### src/rtl/sign_compressor_pkg.sv
// Shared definitions for the sign_compressor narrowing encoder.
//   - mode encodings seen on in_mode
//   - FSM state encoding
//   - saturation limits for 16-bit signed beats
//   - beat_t: one outgoing halfword beat with its side flags
package sign_compressor_pkg;

  localparam logic [1:0] MODE_COMPACT = 2'd0;
  localparam logic [1:0] MODE_FULL    = 2'd1;
  localparam logic [1:0] MODE_SAT     = 2'd2;

  localparam logic [15:0] SAT_POS = 16'h7FFF;
  localparam logic [15:0] SAT_NEG = 16'h8000;

  typedef enum logic [1:0] {
    IDLE = 2'd0,
    LO   = 2'd1,
    HI   = 2'd2
  } state_t;

  typedef struct packed {
    logic [15:0] data;
    logic        last;
    logic        sat;
  } beat_t;

  // True when the upper half is nothing more than the sign extension of bit 15.
  function automatic logic fits16(input logic [31:0] w);
    return w[31:16] == {16{w[15]}};
  endfunction

endpackage

### src/rtl/sign_compressor_sat_counter.sv
// sat_counter: CNT_W-bit statistics counter that sticks at all-ones.
// Ports:
//   clk, reset : clock and asynchronous active-high reset
//   inc        : count one event this cycle
//   clr        : synchronous clear, takes priority over inc
//   cnt        : current count
module sat_counter #(
  parameter int CNT_W = 16
) (
  input  logic             clk,
  input  logic             reset,
  input  logic             inc,
  input  logic             clr,
  output logic [CNT_W-1:0] cnt
);

  always_ff @(posedge clk or posedge reset) begin
    if (reset) begin
      cnt <= '0;
    end else if (clr) begin
      cnt <= '0;
    end else if (inc && (cnt != {CNT_W{1'b1}})) begin
      cnt <= cnt + 1'b1;
    end
  end

endmodule

### src/rtl/sign_compressor.sv
// sign_compressor: narrows 32-bit words to 16-bit halfword beats.
// A word whose upper half is a sign copy of bit 15 may travel as one beat;
// otherwise it is sent low half then high half, or clamped to one saturated
// beat in SAT mode.
// Ports:
//   clk, reset            : clock, asynchronous active-high reset
//   in_valid/in_ready     : input word handshake
//   in_data, in_mode      : word and mode, sampled only on accept
//   out_valid/out_ready   : output beat handshake
//   out_data/out_last/out_sat : beat, final-beat flag, saturated flag
//   cnt_clr               : synchronous clear of the statistics counters
//   cnt_words/cnt_compact/cnt_sat : saturating statistics counters
module sign_compressor
  import sign_compressor_pkg::*;
#(
  parameter int CNT_W = 16
) (
  input  logic             clk,
  input  logic             reset,
  input  logic             in_valid,
  output logic             in_ready,
  input  logic [31:0]      in_data,
  input  logic [1:0]       in_mode,
  output logic             out_valid,
  input  logic             out_ready,
  output logic [15:0]      out_data,
  output logic             out_last,
  output logic             out_sat,
  input  logic             cnt_clr,
  output logic [CNT_W-1:0] cnt_words,
  output logic [CNT_W-1:0] cnt_compact,
  output logic [CNT_W-1:0] cnt_sat
);

  // First beat of a freshly accepted word; the high half, if needed, follows
  // from the holding register.
  function automatic beat_t first_beat(input logic [31:0] w, input logic [1:0] mode);
    beat_t b;
    b.data = w[15:0];
    b.last = 1'b0;
    b.sat  = 1'b0;
    case (mode)
      MODE_COMPACT: b.last = fits16(w);
      MODE_SAT: begin
        b.last = 1'b1;
        if (!fits16(w)) begin
          b.data = w[31] ? SAT_NEG : SAT_POS;
          b.sat  = 1'b1;
        end
      end
      default: b.last = 1'b0;  // FULL and the reserved code always send two beats
    endcase
    return b;
  endfunction

  state_t      state;
  logic [15:0] held_hi;
  beat_t       first_b;
  logic        out_fire;
  logic        accept;

  assign first_b  = first_beat(in_data, in_mode);
  assign out_fire = out_valid && out_ready;
  // A completing last beat frees the output register in the same cycle,
  // which lets back-to-back words stream without a bubble.
  assign in_ready = (state == IDLE) || (out_fire && out_last);
  assign accept   = in_valid && in_ready;

  // Output stage: FSM and registered beat
  always_ff @(posedge clk or posedge reset) begin
    if (reset) begin
      state     <= IDLE;
      out_valid <= 1'b0;
      out_data  <= '0;
      out_last  <= 1'b0;
      out_sat   <= 1'b0;
    end else if (accept) begin
      state     <= LO;
      out_valid <= 1'b1;
      out_data  <= first_b.data;
      out_last  <= first_b.last;
      out_sat   <= first_b.sat;
    end else if (out_fire) begin
      if ((state == LO) && !out_last) begin
        state    <= HI;
        out_data <= held_hi;
        out_last <= 1'b1;
        out_sat  <= 1'b0;
      end else begin
        state     <= IDLE;
        out_valid <= 1'b0;
        out_data  <= '0;
        out_last  <= 1'b0;
        out_sat   <= 1'b0;
      end
    end
  end

  // The high half is only read from the LO state, which reset leaves, so the
  // holding register itself needs no reset.
  always_ff @(posedge clk) begin
    if (accept) begin
      held_hi <= in_data[31:16];
    end
  end

  logic inc_compact;
  logic inc_sat;

  assign inc_compact = accept && first_b.last && !first_b.sat;
  assign inc_sat     = accept && first_b.sat;

  sat_counter #(.CNT_W(CNT_W)) u_cnt_words (
    .clk   (clk),
    .reset (reset),
    .inc   (accept),
    .clr   (cnt_clr),
    .cnt   (cnt_words)
  );

  sat_counter #(.CNT_W(CNT_W)) u_cnt_compact (
    .clk   (clk),
    .reset (reset),
    .inc   (inc_compact),
    .clr   (cnt_clr),
    .cnt   (cnt_compact)
  );

  sat_counter #(.CNT_W(CNT_W)) u_cnt_sat (
    .clk   (clk),
    .reset (reset),
    .inc   (inc_sat),
    .clr   (cnt_clr),
    .cnt   (cnt_sat)
  );

endmodule
### config.mk
export PLATFORM = ihp-sg13g2
export DESIGN_NAME = sign_compressor
export DESIGN_NICKNAME = d
export VERILOG_FILES = /design/src/rtl/sign_compressor_pkg.sv /design/src/rtl/sign_compressor_sat_counter.sv /design/src/rtl/sign_compressor.sv
export SDC_FILE = /design/constraint.sdc
export NUM_CORES = 1
export LEC_CHECK = 0
export BUFFER_PORTS_ARGS = -buffer_cell sg13g2_buf_2
export CORE_ASPECT_RATIO = 0.9
export CORE_UTILIZATION = 36
export DETAILED_ROUTE_END_ITERATION = 8
export MAX_ROUTING_LAYER = Metal4
export SLEW_MARGIN = 20
export SYNTH_ARGS = -nofsm -noshare
export SYNTH_HDL_FRONTEND = slang
export SYNTH_SLANG_ARGS = --single-unit
export TNS_END_PERCENT = 1
### constraint.sdc
create_clock -name clk -period 2.3 [get_ports clk]
set_input_delay 0.115 -clock clk [delete_from_list [all_inputs] [get_ports clk]]
set_output_delay 0.115 -clock clk [all_outputs]
set_load 0.05 [all_outputs]
### ihp-sg13g2_excerpts/config.mk
# Some lines of ihp-sg13g2/config.mk
# The design's config.mk overrides what is set with ?=.
export DONT_USE_CELLS += \
sg13g2_lgcp_1 \
sg13g2_sighold \
sg13g2_slgcp_1 \
sg13g2_dfrbp_2
export MIN_ROUTING_LAYER    ?= Metal2
export MAX_ROUTING_LAYER    ?= Metal5
### ihp-sg13g2_excerpts/tech.lef
# Some lines of ihp-sg13g2/lef/sg13g2_tech.lef
LAYER Metal1
  TYPE ROUTING ;
  DIRECTION HORIZONTAL ;
  PITCH 0.42 ;
  WIDTH 0.16 ;
END Metal1
LAYER Metal2
  TYPE ROUTING ;
  DIRECTION VERTICAL ;
  PITCH 0.48 ;
  WIDTH 0.20 ;
END Metal2
LAYER Metal3
  TYPE ROUTING ;
  DIRECTION HORIZONTAL ;
  PITCH 0.42 ;
  WIDTH 0.20 ;
END Metal3
LAYER Metal4
  TYPE ROUTING ;
  DIRECTION VERTICAL ;
  PITCH 0.48 ;
  WIDTH 0.20 ;
END Metal4
LAYER Metal5
  TYPE ROUTING ;
  DIRECTION HORIZONTAL ;
  PITCH 0.42 ;
  WIDTH 0.20 ;
END Metal5
# Some lines of ihp-sg13g2/lef/sg13g2_stdcell.lef
SITE CoreSite
  CLASS CORE ;
  SIZE 0.48 BY 3.78 ;
END CoreSite
### ihp-sg13g2_excerpts/setRC.tcl
# Some lines of ihp-sg13g2/setRC.tcl
# kohm/um and pF/um, for estimates until the routed wires are extracted.
set_layer_rc -layer Metal2 -resistance 2.53519E-03 -capacitance 1.69121E-04
set_layer_rc -layer Metal3 -resistance 1.54329E-03 -capacitance 1.82832E-04
set_layer_rc -layer Metal4 -resistance 6.31424E-04 -capacitance 1.66454E-04
set_layer_rc -layer Metal5 -resistance 6.84051E-04 -capacitance 8.57431E-05
set_wire_rc -signal -resistance 2.07259E-03 -capacitance 1.73072E-04
set_wire_rc -clock -resistance 2.48603E-03 -capacitance 1.44812E-04
### ihp-sg13g2_excerpts/cells.lib
/* Excerpt of the cell library that the flow read, with its values unchanged. Cells: for some kinds
   of gate, the type with the most instances after synthesis (run 1). It also covers part of the
   worst setup path after synthesis (run 1). Some of that path's arcs have their delay table, with
   only the index points near the path's slews and loads. Where several tables fit an arc's edges,
   the slowest sets its delay; tables that set no delay on this path are left out. The other tables
   are samples, cut to their first index points. Other cells, attributes and tables are omitted. */
/* ihp-sg13g2/lib/sg13g2_stdcell_typ_1p20V_25C.lib */
library (sg13g2_stdcell_typ_1p20V_25C) {
  delay_model : table_lookup;
  capacitive_load_unit (1,pf);
  leakage_power_unit : "1pW";
  time_unit : "1ns";
  voltage_unit : "1V";
  nom_temperature : 25;
  nom_voltage : 1.2;
  operating_conditions (sg13g2_stdcell_typ_1p20V_25C) {
    process : 1;
    temperature : 25;
    voltage : 1.2;
  }
  lu_table_template (TIMING_DELAY_7x7ds1) {
    variable_1 : input_net_transition;
    variable_2 : total_output_net_capacitance;
  }
  power_lut_template (passive_POWER_7x1ds1) {
    variable_1 : input_transition_time;
  }
  cell (sg13g2_a21o_1) {
    area : 12.7008;
    pin (X) {
      direction : "output";
      function : "((A1*A2)+B1)";
      timing () {
        related_pin : "A2";
        timing_sense : positive_unate;
        timing_type : combinational;
        when : "!B1";
        cell_fall (TIMING_DELAY_7x7ds1) {
          index_1 ("0.0966, 0.174");
          index_2 ("0.001, 0.0234");
          values ( \
            "0.131804, 0.196942", \
            "0.153553, 0.220067" \
          );
        }
      }
    }
    pin (A1) {
      direction : "input";
      capacitance : 0.00271758;
      rise_capacitance : 0.00270998;
      fall_capacitance : 0.00272519;
    }
    pin (A2) {
      direction : "input";
      capacitance : 0.00280734;
      rise_capacitance : 0.00285139;
      fall_capacitance : 0.00276328;
    }
    pin (B1) {
      direction : "input";
      capacitance : 0.00263163;
      rise_capacitance : 0.00269596;
      fall_capacitance : 0.00256731;
    }
  }
  cell (sg13g2_buf_8) {
    area : 23.5872;
    pin (X) {
      direction : "output";
      function : "A";
      timing () {
        related_pin : "A";
        timing_sense : positive_unate;
        timing_type : combinational;
        cell_fall (TIMING_DELAY_7x7ds1) {
          index_1 ("0.0186, 0.0966");
          index_2 ("0.001, 0.1872, 0.312");
          values ( \
            "0.0630408, 0.128584, 0.164302", \
            "0.100198, 0.166951, 0.202729" \
          );
        }
      }
    }
    pin (A) {
      direction : "input";
      capacitance : 0.00856578;
      rise_capacitance : 0.00870885;
      fall_capacitance : 0.00842272;
    }
  }
  cell (sg13g2_dfrbpq_1) {
    area : 48.9888;
    cell_leakage_power : 510.516;
    pin (Q) {
      direction : "output";
      function : "IQ";
      timing () {
        related_pin : "CLK";
        timing_sense : non_unate;
        timing_type : rising_edge;
        cell_rise (TIMING_DELAY_7x7ds1) {
          index_1 ("0.0186, 0.0966");
          index_2 ("0.039, 0.0648");
          values ( \
            "0.264872, 0.336742", \
            "0.303134, 0.374646" \
          );
        }
      }
    }
    pin (CLK) {
      direction : "input";
      capacitance : 0.00276968;
      rise_capacitance : 0.00296935;
      fall_capacitance : 0.00253673;
      internal_power () {
        rise_power (passive_POWER_7x1ds1) {
          index_1 ("0.0186, 0.0966, 0.174");
          values ( \
            "0.0110468, 0.0106605, 0.0106869" \
          );
        }
      }
    }
    pin (D) {
      direction : "input";
      capacitance : 0.00141962;
      rise_capacitance : 0.00140953;
      fall_capacitance : 0.00142972;
    }
    pin (RESET_B) {
      direction : "input";
      capacitance : 0.00508666;
      rise_capacitance : 0.00509659;
      fall_capacitance : 0.00507838;
    }
    ff (IQ,IQN) {
      clear : "RESET_B'";
      clocked_on : "CLK";
      next_state : "D";
    }
  }
  cell (sg13g2_inv_1) {
    area : 5.4432;
    cell_leakage_power : 63.0032;
    pin (Y) {
      direction : "output";
      function : "!(A)";
    }
    pin (A) {
      direction : "input";
      capacitance : 0.00286745;
      rise_capacitance : 0.0029192;
      fall_capacitance : 0.00281571;
    }
  }
  cell (sg13g2_mux2_1) {
    area : 18.144;
    pin (X) {
      direction : "output";
      function : "(!S*A0)+(S*A1)";
      timing () {
        related_pin : "S";
        timing_sense : negative_unate;
        timing_type : combinational;
        when : "(A0 * !A1)";
        cell_rise (TIMING_DELAY_7x7ds1) {
          index_1 ("0.0186, 0.0966, 0.174, 0.3294");
          index_2 ("0.001, 0.0234, 0.039");
          values ( \
            "0.115562, 0.184804, 0.228487", \
            "0.148863, 0.218209, 0.261906", \
            "0.169573, 0.238893, 0.282511", \
            "0.198968, 0.268352, 0.312032" \
          );
        }
      }
    }
    pin (A0) {
      direction : "input";
      capacitance : 0.00278055;
      rise_capacitance : 0.00282301;
      fall_capacitance : 0.00273808;
    }
    pin (A1) {
      direction : "input";
      capacitance : 0.00288461;
      rise_capacitance : 0.0029269;
      fall_capacitance : 0.00284232;
    }
    pin (S) {
      direction : "input";
      capacitance : 0.00505031;
      rise_capacitance : 0.00509659;
      fall_capacitance : 0.00500403;
    }
  }
  cell (sg13g2_nand4_1) {
    area : 10.8864;
    pin (Y) {
      direction : "output";
      function : "!(A*B*C*D)";
      timing () {
        related_pin : "D";
        timing_sense : negative_unate;
        timing_type : combinational;
        cell_fall (TIMING_DELAY_7x7ds1) {
          index_1 ("0.0186, 0.0966");
          index_2 ("0.001, 0.0234");
          values ( \
            "0.0829563, 0.26089", \
            "0.108794, 0.289985" \
          );
        }
      }
    }
    pin (A) {
      direction : "input";
      capacitance : 0.00287103;
      rise_capacitance : 0.00290247;
      fall_capacitance : 0.00283958;
    }
    pin (B) {
      direction : "input";
      capacitance : 0.00301034;
      rise_capacitance : 0.00310698;
      fall_capacitance : 0.00291369;
    }
    pin (C) {
      direction : "input";
      capacitance : 0.00302907;
      rise_capacitance : 0.00313842;
      fall_capacitance : 0.00291972;
    }
    pin (D) {
      direction : "input";
      capacitance : 0.00299934;
      rise_capacitance : 0.00312127;
      fall_capacitance : 0.00287742;
    }
  }
  cell (sg13g2_nor2_1) {
    area : 7.2576;
    cell_leakage_power : 82.9235;
    pin (Y) {
      direction : "output";
      function : "!(A+B)";
    }
    pin (A) {
      direction : "input";
      capacitance : 0.00304068;
      rise_capacitance : 0.00301218;
      fall_capacitance : 0.00306918;
    }
    pin (B) {
      direction : "input";
      capacitance : 0.00291906;
      rise_capacitance : 0.00299277;
      fall_capacitance : 0.00284534;
    }
  }
  cell (sg13g2_nor3_2) {
    area : 16.3296;
    pin (Y) {
      direction : "output";
      function : "!(A+B+C)";
      timing () {
        related_pin : "B";
        timing_sense : negative_unate;
        timing_type : combinational;
        cell_rise (TIMING_DELAY_7x7ds1) {
          index_1 ("0.0186, 0.0966, 0.174");
          index_2 ("0.001, 0.0468");
          values ( \
            "0.0646975, 0.269395", \
            "0.0892436, 0.298488", \
            "0.103805, 0.324675" \
          );
        }
      }
    }
    pin (A) {
      direction : "input";
      capacitance : 0.00575969;
      rise_capacitance : 0.00569391;
      fall_capacitance : 0.00582547;
    }
    pin (B) {
      direction : "input";
      capacitance : 0.0057518;
      rise_capacitance : 0.00575015;
      fall_capacitance : 0.00575344;
    }
    pin (C) {
      direction : "input";
      capacitance : 0.00557185;
      rise_capacitance : 0.00574315;
      fall_capacitance : 0.00540054;
    }
  }
  cell (sg13g2_o21ai_1) {
    area : 9.072;
    cell_leakage_power : 126.64;
    pin (Y) {
      direction : "output";
      function : "!((A1+A2)*B1)";
    }
    pin (A1) {
      direction : "input";
      capacitance : 0.00337155;
      rise_capacitance : 0.00346418;
      fall_capacitance : 0.00327892;
    }
    pin (A2) {
      direction : "input";
      capacitance : 0.0033406;
      rise_capacitance : 0.00352754;
      fall_capacitance : 0.00315366;
    }
    pin (B1) {
      direction : "input";
      capacitance : 0.00320963;
      rise_capacitance : 0.00329962;
      fall_capacitance : 0.00311964;
    }
  }
}
Word level (Yosys, flattened, before mapping) --
Cells that the tools add are included.
Operators by class: $add $sub $neg 3, multipliers 0, div/mod/pow operators 0, magnitude comparators 0, eq/ne operators 7, shift operators 0, muxes and demuxes 26, bitwise gates (word level) 0, reductions and logical operators 20
Operators with widths (number):
- 16-bit 2-to-1 mux | 12
- 16-bit by 1-bit adder with 16-bit output (second input constant) | 3
- 16-bit inequality test (second input constant) | 3
- 16-bit == test | 1
- 1-bit logical AND | 10
- 1-bit 2-to-1 mux | 10
- 2-bit nonzero test | 4
- 2-bit 2-to-1 mux | 3
- 2-bit zero test | 2
- 2-bit by 1-bit == test with 1-bit output (second input constant) | 1
- 2-bit == test (second input constant) | 1
- 1-bit zero test | 2
- 2-bit inequality test (second input constant) | 1
- 1-bit case mux with 2 select lines | 1
- 2-bit AND reduction | 1
- 1-bit logical OR | 1
Storage, ports and cells: register bits 85, bits in latches 0, RAM bits 0, memory bits (read-only) 0, bits of input ports 39, output and inout port bits 68, word-level logic and storage cells 65, memories kept 0

Longest topological paths before layout --
Gate-level depths: netlist (run 1).
depth after elaboration 9, depth in mapped cells 8, mapped depth without buffers 5

Modules after synthesis --
Synthesis (run 1) repeated with hierarchy kept, for this count alone.
Unflattened totals: cell total of the unflattened synthesis 471, area total of the unflattened synthesis 8042.6 um^2
By module, submodules not included:
- sat_counter | times used 3, cells each 97, area each 1562.2 um^2, seq. area each 783.8 um^2
- sign_compressor | times used 1, cells each 180, area each 3356.0 um^2, seq. area each 1812.6 um^2

Least setup slack after synthesis (run 1) --
Ideal clock, no wire load.
path kind reg-to-reg, start register out_valid, end register u_cnt_compact.cnt[6], setup time 118 ps, data arrival time 1266 ps, required time 2182 ps, slack 916 ps, cell stages (with the launch flop) 8, path buffers 2, clock period less this slack 1384 ps, path through dfrbpq_1 -> nand3_1 -> a21o_1 -> buf_8 -> nor3_2 -> buf_8 -> nand4_1 -> mux2_1
Between the ends: cells in the longest elaborated chain, start to end 8
RTL lines:
- start: declaration | line sign_compressor.sv:24 | output logic out_valid,
- start signal: assignment | line sign_compressor.sv:73 | out_valid <= 1'b0;
- start signal: assignment | line sign_compressor.sv:79 | out_valid <= 1'b1;
- start signal: assignment | line sign_compressor.sv:91 | out_valid <= 1'b0;
- 1-bit logical AND | line sign_compressor.sv:63 | assign out_fire = out_valid && out_ready;
- 1-bit logical AND | line sign_compressor.sv:66 | assign in_ready = (state == IDLE) || (out_fire && out_last);
- 1-bit logical OR | line sign_compressor.sv:66
- 1-bit logical AND | line sign_compressor.sv:67 | assign accept = in_valid && in_ready;
- 1-bit logical AND (2 in series) | line sign_compressor.sv:110 | assign inc_compact = accept && first_b.last && !first_b.sat;
- 1-bit logical AND | line sign_compressor_sat_counter.sv:22 | end else if (inc && (cnt != {CNT_W{1'b1}})) begin
- 2-bit nonzero test (no line)
- end signal: assignment | line sign_compressor_sat_counter.sv:23 | cnt <= cnt + 1'b1;
- end: declaration | line sign_compressor_sat_counter.sv:14 | output logic [CNT_W-1:0] cnt
Every way passes these cells. A chain may end at the register's enable or synchronous reset.

Final worst setup path (run 1) --
start register out_valid, end register held_hi[10]
Between the ends: cells in the longest elaborated chain, start to end 4
RTL lines:
- 1-bit logical AND | line sign_compressor.sv:63
- 1-bit logical AND | line sign_compressor.sv:66
- 1-bit logical OR | line sign_compressor.sv:66
- 1-bit logical AND | line sign_compressor.sv:67
- end signal: assignment | line sign_compressor.sv:103 | held_hi <= in_data[31:16];
- end: declaration | line sign_compressor.sv:57 | logic [15:0] held_hi;
Every way passes these cells.

The excerpt's cells in the synthesized netlist (run 1) --
Cells by type:
- dfrbpq_1 | number 85, area 4164.0 um^2
- nor2_1 | number 50, area 362.9 um^2
- o21ai_1 | number 41, area 372.0 um^2
- inv_1 | number 35, area 190.5 um^2
- nand4_1 | number 26, area 283.0 um^2
- mux2_1 | number 25, area 453.6 um^2
- a21o_1 | number 24, area 304.8 um^2
- buf_8 | number 3, area 70.8 um^2
- nor3_2 | number 3, area 49.0 um^2
- types not in the excerpt (24) | number 223, area 2179.0 um^2
- total | number 515, area 8429.6 um^2

Slew, load and delay along the worst setup path after synthesis (run 1) --
Ideal clock, no wire load.
Start of the path: path kind reg-to-reg, launch clock arrival 0.0000 ns
Arc by arc:
- dfrbpq_1 | arc CLK->Q, edge in and out rise->rise, input slew 0.0000 ns, fanout 5, load capacitance 0.0618 pF, cell delay 0.3194 ns
- nand3_1 | arc B->Y, edge in and out rise->fall, input slew 0.2571 ns, fanout 3, load capacitance 0.0086 pF, cell delay 0.1683 ns
- a21o_1 | arc A2->X, edge in and out fall->fall, input slew 0.1289 ns, fanout 1, load capacitance 0.0084 pF, cell delay 0.1627 ns
- buf_8 | arc A->X, edge in and out fall->fall, input slew 0.0443 ns, fanout 9, load capacitance 0.0384 pF, cell delay 0.0885 ns
- nor3_2 | arc B->Y, edge in and out fall->rise, input slew 0.0306 ns, fanout 3, load capacitance 0.0150 pF, cell delay 0.1310 ns
- buf_8 | arc A->X, edge in and out rise->rise, input slew 0.1326 ns, fanout 10, load capacitance 0.0308 pF, cell delay 0.1171 ns
- nand4_1 | arc D->Y, edge in and out rise->fall, input slew 0.0339 ns, fanout 1, load capacitance 0.0050 pF, cell delay 0.1199 ns
- mux2_1 | arc S->X, edge in and out fall->rise, input slew 0.1306 ns, fanout 1, load capacitance 0.0014 pF, cell delay 0.1592 ns
At the end point: data arrival time 1.2662 ns, required time 2.1819 ns, slack 0.9157 ns

==> results of run 1 <==
[layer usage]
| layer | track usage | vias to the layer above | part of all wire |
|---|---|---|---|
| Metal5 | - | - | 0 |
| Metal4 | 0.00448 | 0 | 0.026 |
| Metal3 | 0.111 | 78 | 0.42 |
| Metal2 | 0.187 | 1939 | 0.55 |
| Metal1 | - | 2236 | - |
[cells in the mapped netlist (all sizes together)]
library cell / count
a221oi: 2
and2: 11
or4: 1
or2: 4
and3: 3
nand4: 26
and4: 14
nor3: 17
nor2: 51
tiehi: 1
o21ai: 41
a22oi: 2
nand3b: 1
inv: 35
xor2: 5
a21oi: 31
buf: 36
xnor2: 2
nand2: 29
or3: 3
nor4: 26
a21o: 24
mux2: 25
nand3: 15
dfrbpq: 85
nor2b: 25
[where the power goes]
group | total (W) | switching (W) | internal [W]
combinational | 0.00108 | 0.000729 | 0.000352
clock | 0.00154 | 0.000484 | 0.00105
sequential | 0.00251 | 0.0000904 | 0.00242
[per-stage QoR]
step                      total power (W)  hold slack (ps)  worst slack, ps  cells  area, µm²
final                             0.00513             19.1              559    706      10800
after CTS                         0.00515             3.71              563    706      10800
after global placement            0.00355              294              670    650       9510
after floorplan                   0.00328              211              773    530       8540
after global routing              0.00535             13.6              386    706      10800
after detailed placement          0.00357              297              575    650       9510
[worst min path at each step]
stage,to,cells past startpoint
after floorplan,held_hi[0]$_DFFE_PP_,2
after global placement,held_hi[7]$_DFFE_PP_,3
after detailed placement,held_hi[12]$_DFFE_PP_,2
after CTS,held_hi[2]$_DFFE_PP_,3
after global routing,held_hi[15]$_DFFE_PP_,3
final,held_hi[2]$_DFFE_PP_,3
[cell type report]
cell class / instances / area, µm² / area share
Clock buffer: 17 / 749 / 0.0695
Clock inverter: 11 / 59.9 / 0.00556
Inverter: 35 / 191 / 0.0177
Multi-Input combinational cell: 358 / 3710 / 0.344
Sequential cell: 85 / 4160 / 0.386
Tie cell: 16 / 116 / 0.0108
Timing Repair Buffer: 184 / 1790 / 0.166
[logic make-up after synthesis]
kind of cell    share of synthesized area
other cells                      0.000861
buf+inv                            0.0650
flops                               0.494
xor+xnor                           0.0121
mux                                0.0538
compound gates                      0.120
simple gates                        0.255
[registers in the layout, indices dropped and copies added (netlist names)]
| signal | cells |
|---|---|
| held_hi | 16 |
| out_data | 16 |
| out_last | 1 |
| out_sat | 1 |
| out_valid | 1 |
| state | 2 |
| u_cnt_compact.cnt | 16 |
| u_cnt_sat.cnt | 16 |
| u_cnt_words.cnt | 16 |
[tightest hold or removal path: cells and delay by family]
family	cells	cell delay, ps
compound gates	1	50
simple gates	1	40
buf+inv	1	80
[what timing repair did]
item	in CTS	in global routing
gates resized for setup	0	0
endpoints found under the hold margin	28	0
hold buffers	28	0
==> impl_results.md, run 1 <==
- Core area: 23,100 µm²
- DR iter-0 viols: between 200 and 250
- Router iterations before antenna repair: 4
- Num ports: 107
- Status: finished, violations left
- Die area: 35,400 µm²
- WP data arrival: 1910 ps
- CTS Buffer Depth: 2
- N_diodes: 0
- Slew @ Worst Pin: roughly 440 ps
- Top delay family on crit path: buffers and inverters
- Slew Viols, Final: 0
- Critical Path Source Type: flip-flop
- CP Capture Type: flip-flop
- Slew headroom: 0.825
- Leading area contributor after synthesis: dfrbpq_1
- Grt total ovfl: 0
- Post-CTS Setup Bufs: 0
- Synth Register Bits: 85
- Worst Path Class, Setup: reg -> reg
- Clk sinks: 85
- DR vias/cell: 6.02
- Metal4 WL: 499 µm
- Min Tclk post-route: 1740 ps
- Die Y: 180 µm
- Cell area power density: 476 nW/µm²
- Worst hold path type: in -> reg
- Layout area overhead: 27.8%
- Required @ worst endpoint: 2470 ps
- Metal3 wire len: roughly 8 mm
- CP max-delay cell: a21oi_1
- Nets@finish: 736
- Via count: around 4,300
- Period utilization: 0.757
- Starting Density: 0.365
- Synth Cell Area: 8430 µm²
- Drt total wl: 19.0 mm
- Fillers: approximately 1,400
- Metal2 Routed Length: 10.4 mm
- H-tree depth: 4
- Reg2reg start: out_valid$_DFFE_PP0P_
- Synth warn: 1
- R2R cell count: 8
- Avg WL per Cell: about 27 µm
- Post-route DRC: 0
- Min-delay src: in_data[18]
- Max-fanout violation count: 1
- Crit Reg-Reg Endpoint: held_hi[10]$_DFFE_PP_
- Top-area cell type share of the netlist area: 0.494
- Largest net degree at the start of global routing: 17
- End point of the critical path: held_hi[10]$_DFFE_PP_
- Final GP Congestion: approximately 0.6
- Layout Utilization: 0.467
- TritonCTS clock tree: done
- Most used cell, CP: buf_1
- Final setup vio count: 0
- Final Hold Fails: 0
- Share of post-route cells with drive strength above 1: 0.186
- RSZ-0062 raised after global routing: false
- Routed Antenna Nets: 0
- Tap Count: 0
- Site row count: 38
- Most frequent cells in the layout: 108 x buf_2, 85 x dfrbpq_1, 50 x nor2_1
- Static Leak: 836 nW
- CP Cell Sequence: nand3_1, a21oi_1, buf_1, buf_1, buf_1, buf_1, nand2_1, o21ai_1
- Worst clock skew: 5.40 ps
- First-pass GRT wire length: between 30 and 40 mm
- Die width: 196 µm
- Crit path from: out_valid$_DFFE_PP0P_
- Reg2Reg Setup Slack: 560 ps
- IO Port Bufs: 106
- Critical-path maximum fanout: 8
- Failing checks: max-fanout violations
- Initial antenna violation count: 0
- Mapped Cells: 515
- Vias in the first global route: 4,479
- Fmax: ~570 MHz
- Root Buffer: buf_8
- Gr usage total: 0.102
- Skew-Pair Late Insertion Delay: 300 ps
- Worst path max stage delay: 310 ps
- Clock Pin Slew Worst Setup and Hold Paths: ~30 ps
- Dpl hpwl: 14.5 mm
- WP buf/inv: 4
- Critical Path Stages: 8
- Synth top area cells: dfrbpq_1 49%, mux2_1 5.4%, o21ai_1 4.4%, nor2_1 4.3%, a21o_1 3.6%
- Most common cell after layout, fill and taps aside: buf_2
- VDD IR max: around 0.0059 V
- Total negative setup slack: 0 ps
- Max-cap violations: 0
- Sequential fraction of the synthesis area: 0.494
- CTS Buf Count: 17
- Synth unique cells: 33
- Synth Area per Inst: approximately 16 µm²
(Power assumes the default switching activity.)
==> run 2, diff against run 1 <==
clock period = 1.41 ns   (was 2.3 ns; I/O delays follow)
==> run 2 against run 1 <==
Compared with the run above:
- the run still ends with max-fanout violations unresolved
- largest power group unchanged
- critical path type is now in -> reg
- clock power rose by 64%
- combinational power rose by 76%
- die area unchanged
- setup slack worse by 520 ps
==> impl_results.md, run 2 (synthesized netlist as in run 1, its figures left out) <==
- Crit Reg-Reg Endpoint: u_cnt_sat.cnt[8]$_DFFE_PP0P_
- Avg WL per Cell: roughly 27 µm
- Min Tclk post-route: 1370 ps
- Slew @ Worst Pin: 480 ps
- CP Capture Type: flip-flop
- Worst path max stage delay: 370 ps
- Via count: 4,444
- Skew-Pair Late Insertion Delay: 300 ps
- Clk sinks: 85
- CTS Buf Count: 17
- H-tree depth: 4
- Fin area: 11,200 µm²
- Cell area power density: 762 nW/µm²
- Fin cells: 735
- R2R cell count: 6
- DR vias/cell: 6.05
- Worst hold path type: in -> async
- Worst Path Class, Setup: in -> reg
- Num ports: 107
- Worst clock skew: approximately 9.8 ps
- Drt total wl: 19.6 mm
- Layout Utilization: 0.483
- IO Port Bufs: 106
- Die Y: 180 µm
- Share of post-route cells with drive strength above 1: 0.207
- Die area: ~35,000 µm²
- Max-cap violations: 0
- N_diodes: 0
- Int Pwr: 0.00633 W
- Most used cell, CP: buf_2
- Slew Viols, Final: 0
- Vias in the first global route: 4,557
- Required @ worst endpoint: between 1500 and 2000 ps
- # placed instances: between 600 and 700
- Starting Density: 0.365
- Fillers: 1,364
- Initial antenna violation count: 0
- Failing checks: max-fanout violations
- Tap Count: 0
- Gr usage total: 0.102
- Nets@finish: 765
- Largest net degree at the start of global routing: 17
- Post-route DRC: 0
- Reg2Reg Setup Slack: 80 ps
- Most common cell after layout, fill and taps aside: buf_2
- Sw power: 0.00217 W
- Status: finished, violations left
- TritonCTS clock tree: done
- RSZ-0062 raised after global routing: true
- Routed Antenna Nets: 0
- Period utilization: 0.971
- Static Leak: 818 nW
- Top delay family on crit path: buffers and inverters
- Cell area after placement: 9760 µm²
- Grt total ovfl: 0
- Critical-path maximum fanout: 8
- Site row count: 38
- Most frequent cells in the layout: 117 x buf_2, 85 x dfrbpq_1, 55 x buf_1
- Layout area overhead: 32.4%
- Critical Path Source Type: primary input
- Dpl hpwl: roughly 15 mm
- Reg2reg start: u_cnt_sat.cnt[1]$_DFFE_PP0P_
- Die width: 196 µm
- VDD IR max: 0.0106 V
- Reg area: 4160 µm²
- CP Cell Sequence: dlygate4sd3_1, buf_2, nor4_1, nand3_1, a22oi_1, buf_2, buf_8, buf_4, nand4_1, mux2_1
- Final Hold Fails: 0
- Switching share of power: 0.255
- DR iter-0 viols: 301
- Max-fanout violation count: 1
- CTS Buffer Depth: 2
- Fmax: 730 MHz
- Slew headroom: 0.808
- Multi-input gate area: between 3000 and 4000 µm²
- First-pass GRT wire length: around 30 mm
- Clock Pin Slew Worst Setup and Hold Paths: 30 ps
- Final setup vio count: 0
- Final GP Congestion: 0.603
- Router iterations before antenna repair: 5
- Sequential share of power: 0.481
- WP data arrival: 1550 ps
- Root Buffer: buf_8
- Core area: 23,100 µm²
- Clock power share: 0.296
- Final total power: between 0.008 and 0.009 W
- Logic gate share of total power: 0.223
- CP max-delay cell: dlygate4sd3_1
- WP buf/inv: 5
run 2: how the worst max path moves through the flow:
stage | startpoint | to | slack [ps] | depth (start not counted)
2_1_floorplan | out_valid$_DFFE_PP0P_ | u_cnt_compact.cnt[6]$_DFFE_PP0P_ | 30 | 7
3_3_place_gp | in_data[15] | out_data[13]$_DFFE_PP0P_ | 90 | 7
3_5_place_dp | in_data[31] | out_data[9]$_DFFE_PP0P_ | 40 | 7
4_1_cts | out_valid$_DFFE_PP0P_ | u_cnt_words.cnt[1]$_DFFE_PP0P_ | 20 | 7
5_1_grt | out_valid$_DFFE_PP0P_ | u_cnt_words.cnt[2]$_DFFE_PP0P_ | -3 | 8
6_report | in_data[24] | u_cnt_compact.cnt[3]$_DFFE_PP0P_ | 40 | 10
run 2: metrics by stage:
stage	hold WS [ps]	setup TNS [ps]	worst slack [ps]
floorplan	166	0	25.7
global placement	252	0	90.9
detailed placement	255	0	40.8
CTS	16.4	0	24.3
global route	9.92	-3.83	-3.10
finish	35.2	0	40.2
run 2: per-layer routing:
metal   wire length, µm  part of all wire  global-route usage  up-vias
Metal5                0                 0                   -        -
Metal4              779             0.040             0.00224        0
Metal3             8200              0.42               0.112      132
Metal2            10600              0.54               0.190     2022
Metal1                -                 -                   -     2290
run 2: timing repair:
action                     in CTS  in global routing
gates resized for setup         0                  6
hold endpoints to repair       33                  0
hold buffers                   33                  0
setup endpoints to repair       0                 30
setup buffers                   0                  4
run 2: power by group through the flow:
stage          Combinational [W]  Sequential [W]  Clock [W]
3_5_place_dp             0.00182         0.00412          0
3_3_place_gp             0.00179         0.00410          0
6_report                 0.00190         0.00409    0.00252
2_1_floorplan           0.000864         0.00448          0
5_1_grt                  0.00207         0.00412    0.00267
4_1_cts                  0.00188         0.00409    0.00258
run 2: cell type report:
class,count,share of cell area
Timing Repair Buffer,213,0.194
Clock inverter,11,0.00536
Clock buffer,17,0.0671
Multi-Input combinational cell,358,0.333
Tie cell,16,0.0104
Sequential cell,85,0.373
Inverter,35,0.0172
==> run 3, diff against run 2 <==
CORE_ASPECT_RATIO = 1.1   (was 0.9)
==> run 3 against run 2 <==
Compared with the run above:
- the run still ends with max-fanout violations unresolved
- clock power about the same
- first-iteration DRC count is 33% lower
- maximum frequency shrank 1.8%
- critical path type unchanged
- highest routed layer unchanged
==> impl_results.md, run 3 (synthesized netlist as in run 1, its figures left out) <==
- Status: finished, violations left
- Clock Pin Slew Worst Setup and Hold Paths: approximately 30 ps
- N_diodes: 0
- Failing checks: max-fanout violations
- First-pass GRT wire length: 30.6 mm
- Starting Density: 0.365
- Core area: about 23,000 µm²
- Fin area: 11,100 µm²
- DR vias/cell: 5.98
- CP Capture Type: flip-flop
- Fin cells: 727
- Avg WL per Cell: 26.7 µm
- RSZ-0062 raised after global routing: true
- Post-CTS Setup Bufs: 0
- Cell area after placement: 9690 µm²
- Vias in the first global route: 4,519
- Root Buffer: buf_8
- VDD IR max: 0.0124 V
- Die area: 35,400 µm²
- Tap Count: 0
- Total negative setup slack: 0 ps
- Layout area overhead: 31.1%
- H-tree depth: 4
- Most used cell, CP: buf_2
- Max-cap violations: 0
- Die Y: slightly below 200 µm
- IO Port Bufs: 106
- Period utilization: 0.989
- DR iter-0 viols: around 200
- Clk sinks: 85
- WP buf/inv: 5
- Reg area: 4160 µm²
- Critical-path maximum fanout: 8
- CP Cell Sequence: dlygate4sd3_1, buf_2, and4_1, nand4_1, a22oi_1, buf_8, buf_1, buf_2, nor4_1, mux2_1
- Slew @ Worst Pin: 273 ps
- Final hold slack: roughly 57 ps
- Most common cell after layout, fill and taps aside: buf_2
- Fmax: 717 MHz
- Grt total ovfl: 0
- Multi-input gate area: 3720 µm²
- CP max-delay cell: dlygate4sd3_1
- Worst hold path type: in -> async
- Share of post-route cells with drive strength above 1: 0.199
- Max-fanout violation count: 1
- Initial antenna violation count: 0
- Largest net degree at the start of global routing: 17
- CTS Buf Count: 17
- Top delay family on crit path: buffers and inverters
- Post-route DRC: 0
- Gr usage total: 0.103
- Most frequent cells in the layout: 115 x buf_2, 85 x dfrbpq_1, 52 x buf_1
- Dpl hpwl: between 10 and 15 mm
- Final total power: between 0.008 and 0.009 W
- Nets@finish: 757
- Fillers: 1,328
- Worst clock skew: 6.84 ps
- Skew-Pair Late Insertion Delay: 300 ps
- Via count: 4,349
- Drt total wl: between 15 and 20 mm
- Final GP Congestion: 0.684
- Num ports: 107
- # placed instances: roughly 670
- Slew Viols, Final: 0
- Required @ worst endpoint: 1590 ps
- WP data arrival: 1580 ps
- Worst path max stage delay: 360 ps
- Slew headroom: 0.891
- Static Leak: ~830 nW
- CTS Buffer Depth: 2
- Min Tclk post-route: 1400 ps
- Routed Antenna Nets: 0
- Worst Path Class, Setup: in -> reg
- Cell area power density: 766 nW/µm²
- Critical Path Source Type: primary input
- Final setup vio count: 0
- TritonCTS clock tree: done
- Final Hold Fails: 0
- Die width: around 180 µm
- Router iterations before antenna repair: 4
- Site row count: 42
-- run 3: area by class of cell --
cell class,instances,area share
flip-flops and latches,85,0.377
inverters,35,0.0174
multi-input cells,358,0.337
repair buffers,205,0.185
clock buffers,17,0.0678
clock inverters,11,0.00542
tie cells,16,0.0105
-- run 3: path summary, 6_finish.rpt --
| kind | end | cells after the start | startpoint | slack [ps] |
|---|---|---|---|---|
| worst max-delay path | u_cnt_sat.cnt[3]$_DFFE_PP0P_ | 10 | in_data[19] | 10 |
| min in group clk | out_valid$_DFFE_PP0P_ | 3 | out_ready | 60 |
| max in group asynchronous | out_data[14]$_DFFE_PP0P_ | 4 | reset | 900 |
| worst min-delay path | u_cnt_words.cnt[9]$_DFFE_PP0P_ | 2 | reset | 60 |
| worst max register to register | u_cnt_sat.cnt[3]$_DFFE_PP0P_ | 6 | out_last$_DFFE_PP0P_ | 70 |
| worst min register to register | held_hi[3]$_DFFE_PP_ | 2 | held_hi[3]$_DFFE_PP_ | 310 |
-- run 3: where the power goes --
| group | total [W] | internal [W] | switching, W |
|---|---|---|---|
| Sequential | 0.00409 | 0.00395 | 0.000146 |
| Combinational | 0.00186 | 0.000632 | 0.00123 |
| Clock | 0.00251 | 0.00172 | 0.000790 |
-- run 3: layer usage --
metal | global-route usage | up-vias | routed length [µm]
Metal5 | - | - | 0
Metal2 | 0.196 | 1990 | 10600
Metal4 | 0 | 0 | 370
Metal3 | 0.112 | 76 | 8370
Metal1 | - | 2283 | -
-- run 3: timing repair --
action                                 in CTS  in global routing
hold buffers                               33                  0
setup endpoints to repair                   0                 18
endpoints found under the hold margin      33                  0
gates resized for setup                     0                  3
-- run 3: per-stage QoR --
| step | setup slack (ps) | utilization |
|---|---|---|
| after floorplan | 25.7 | - |
| after global placement | 98.1 | 0.420 |
| after detailed placement | 83.4 | 0.420 |
| after CTS | 38.1 | 0.478 |
| after global routing | -35.1 | 0.479 |
| final | 14.9 | 0.479 |
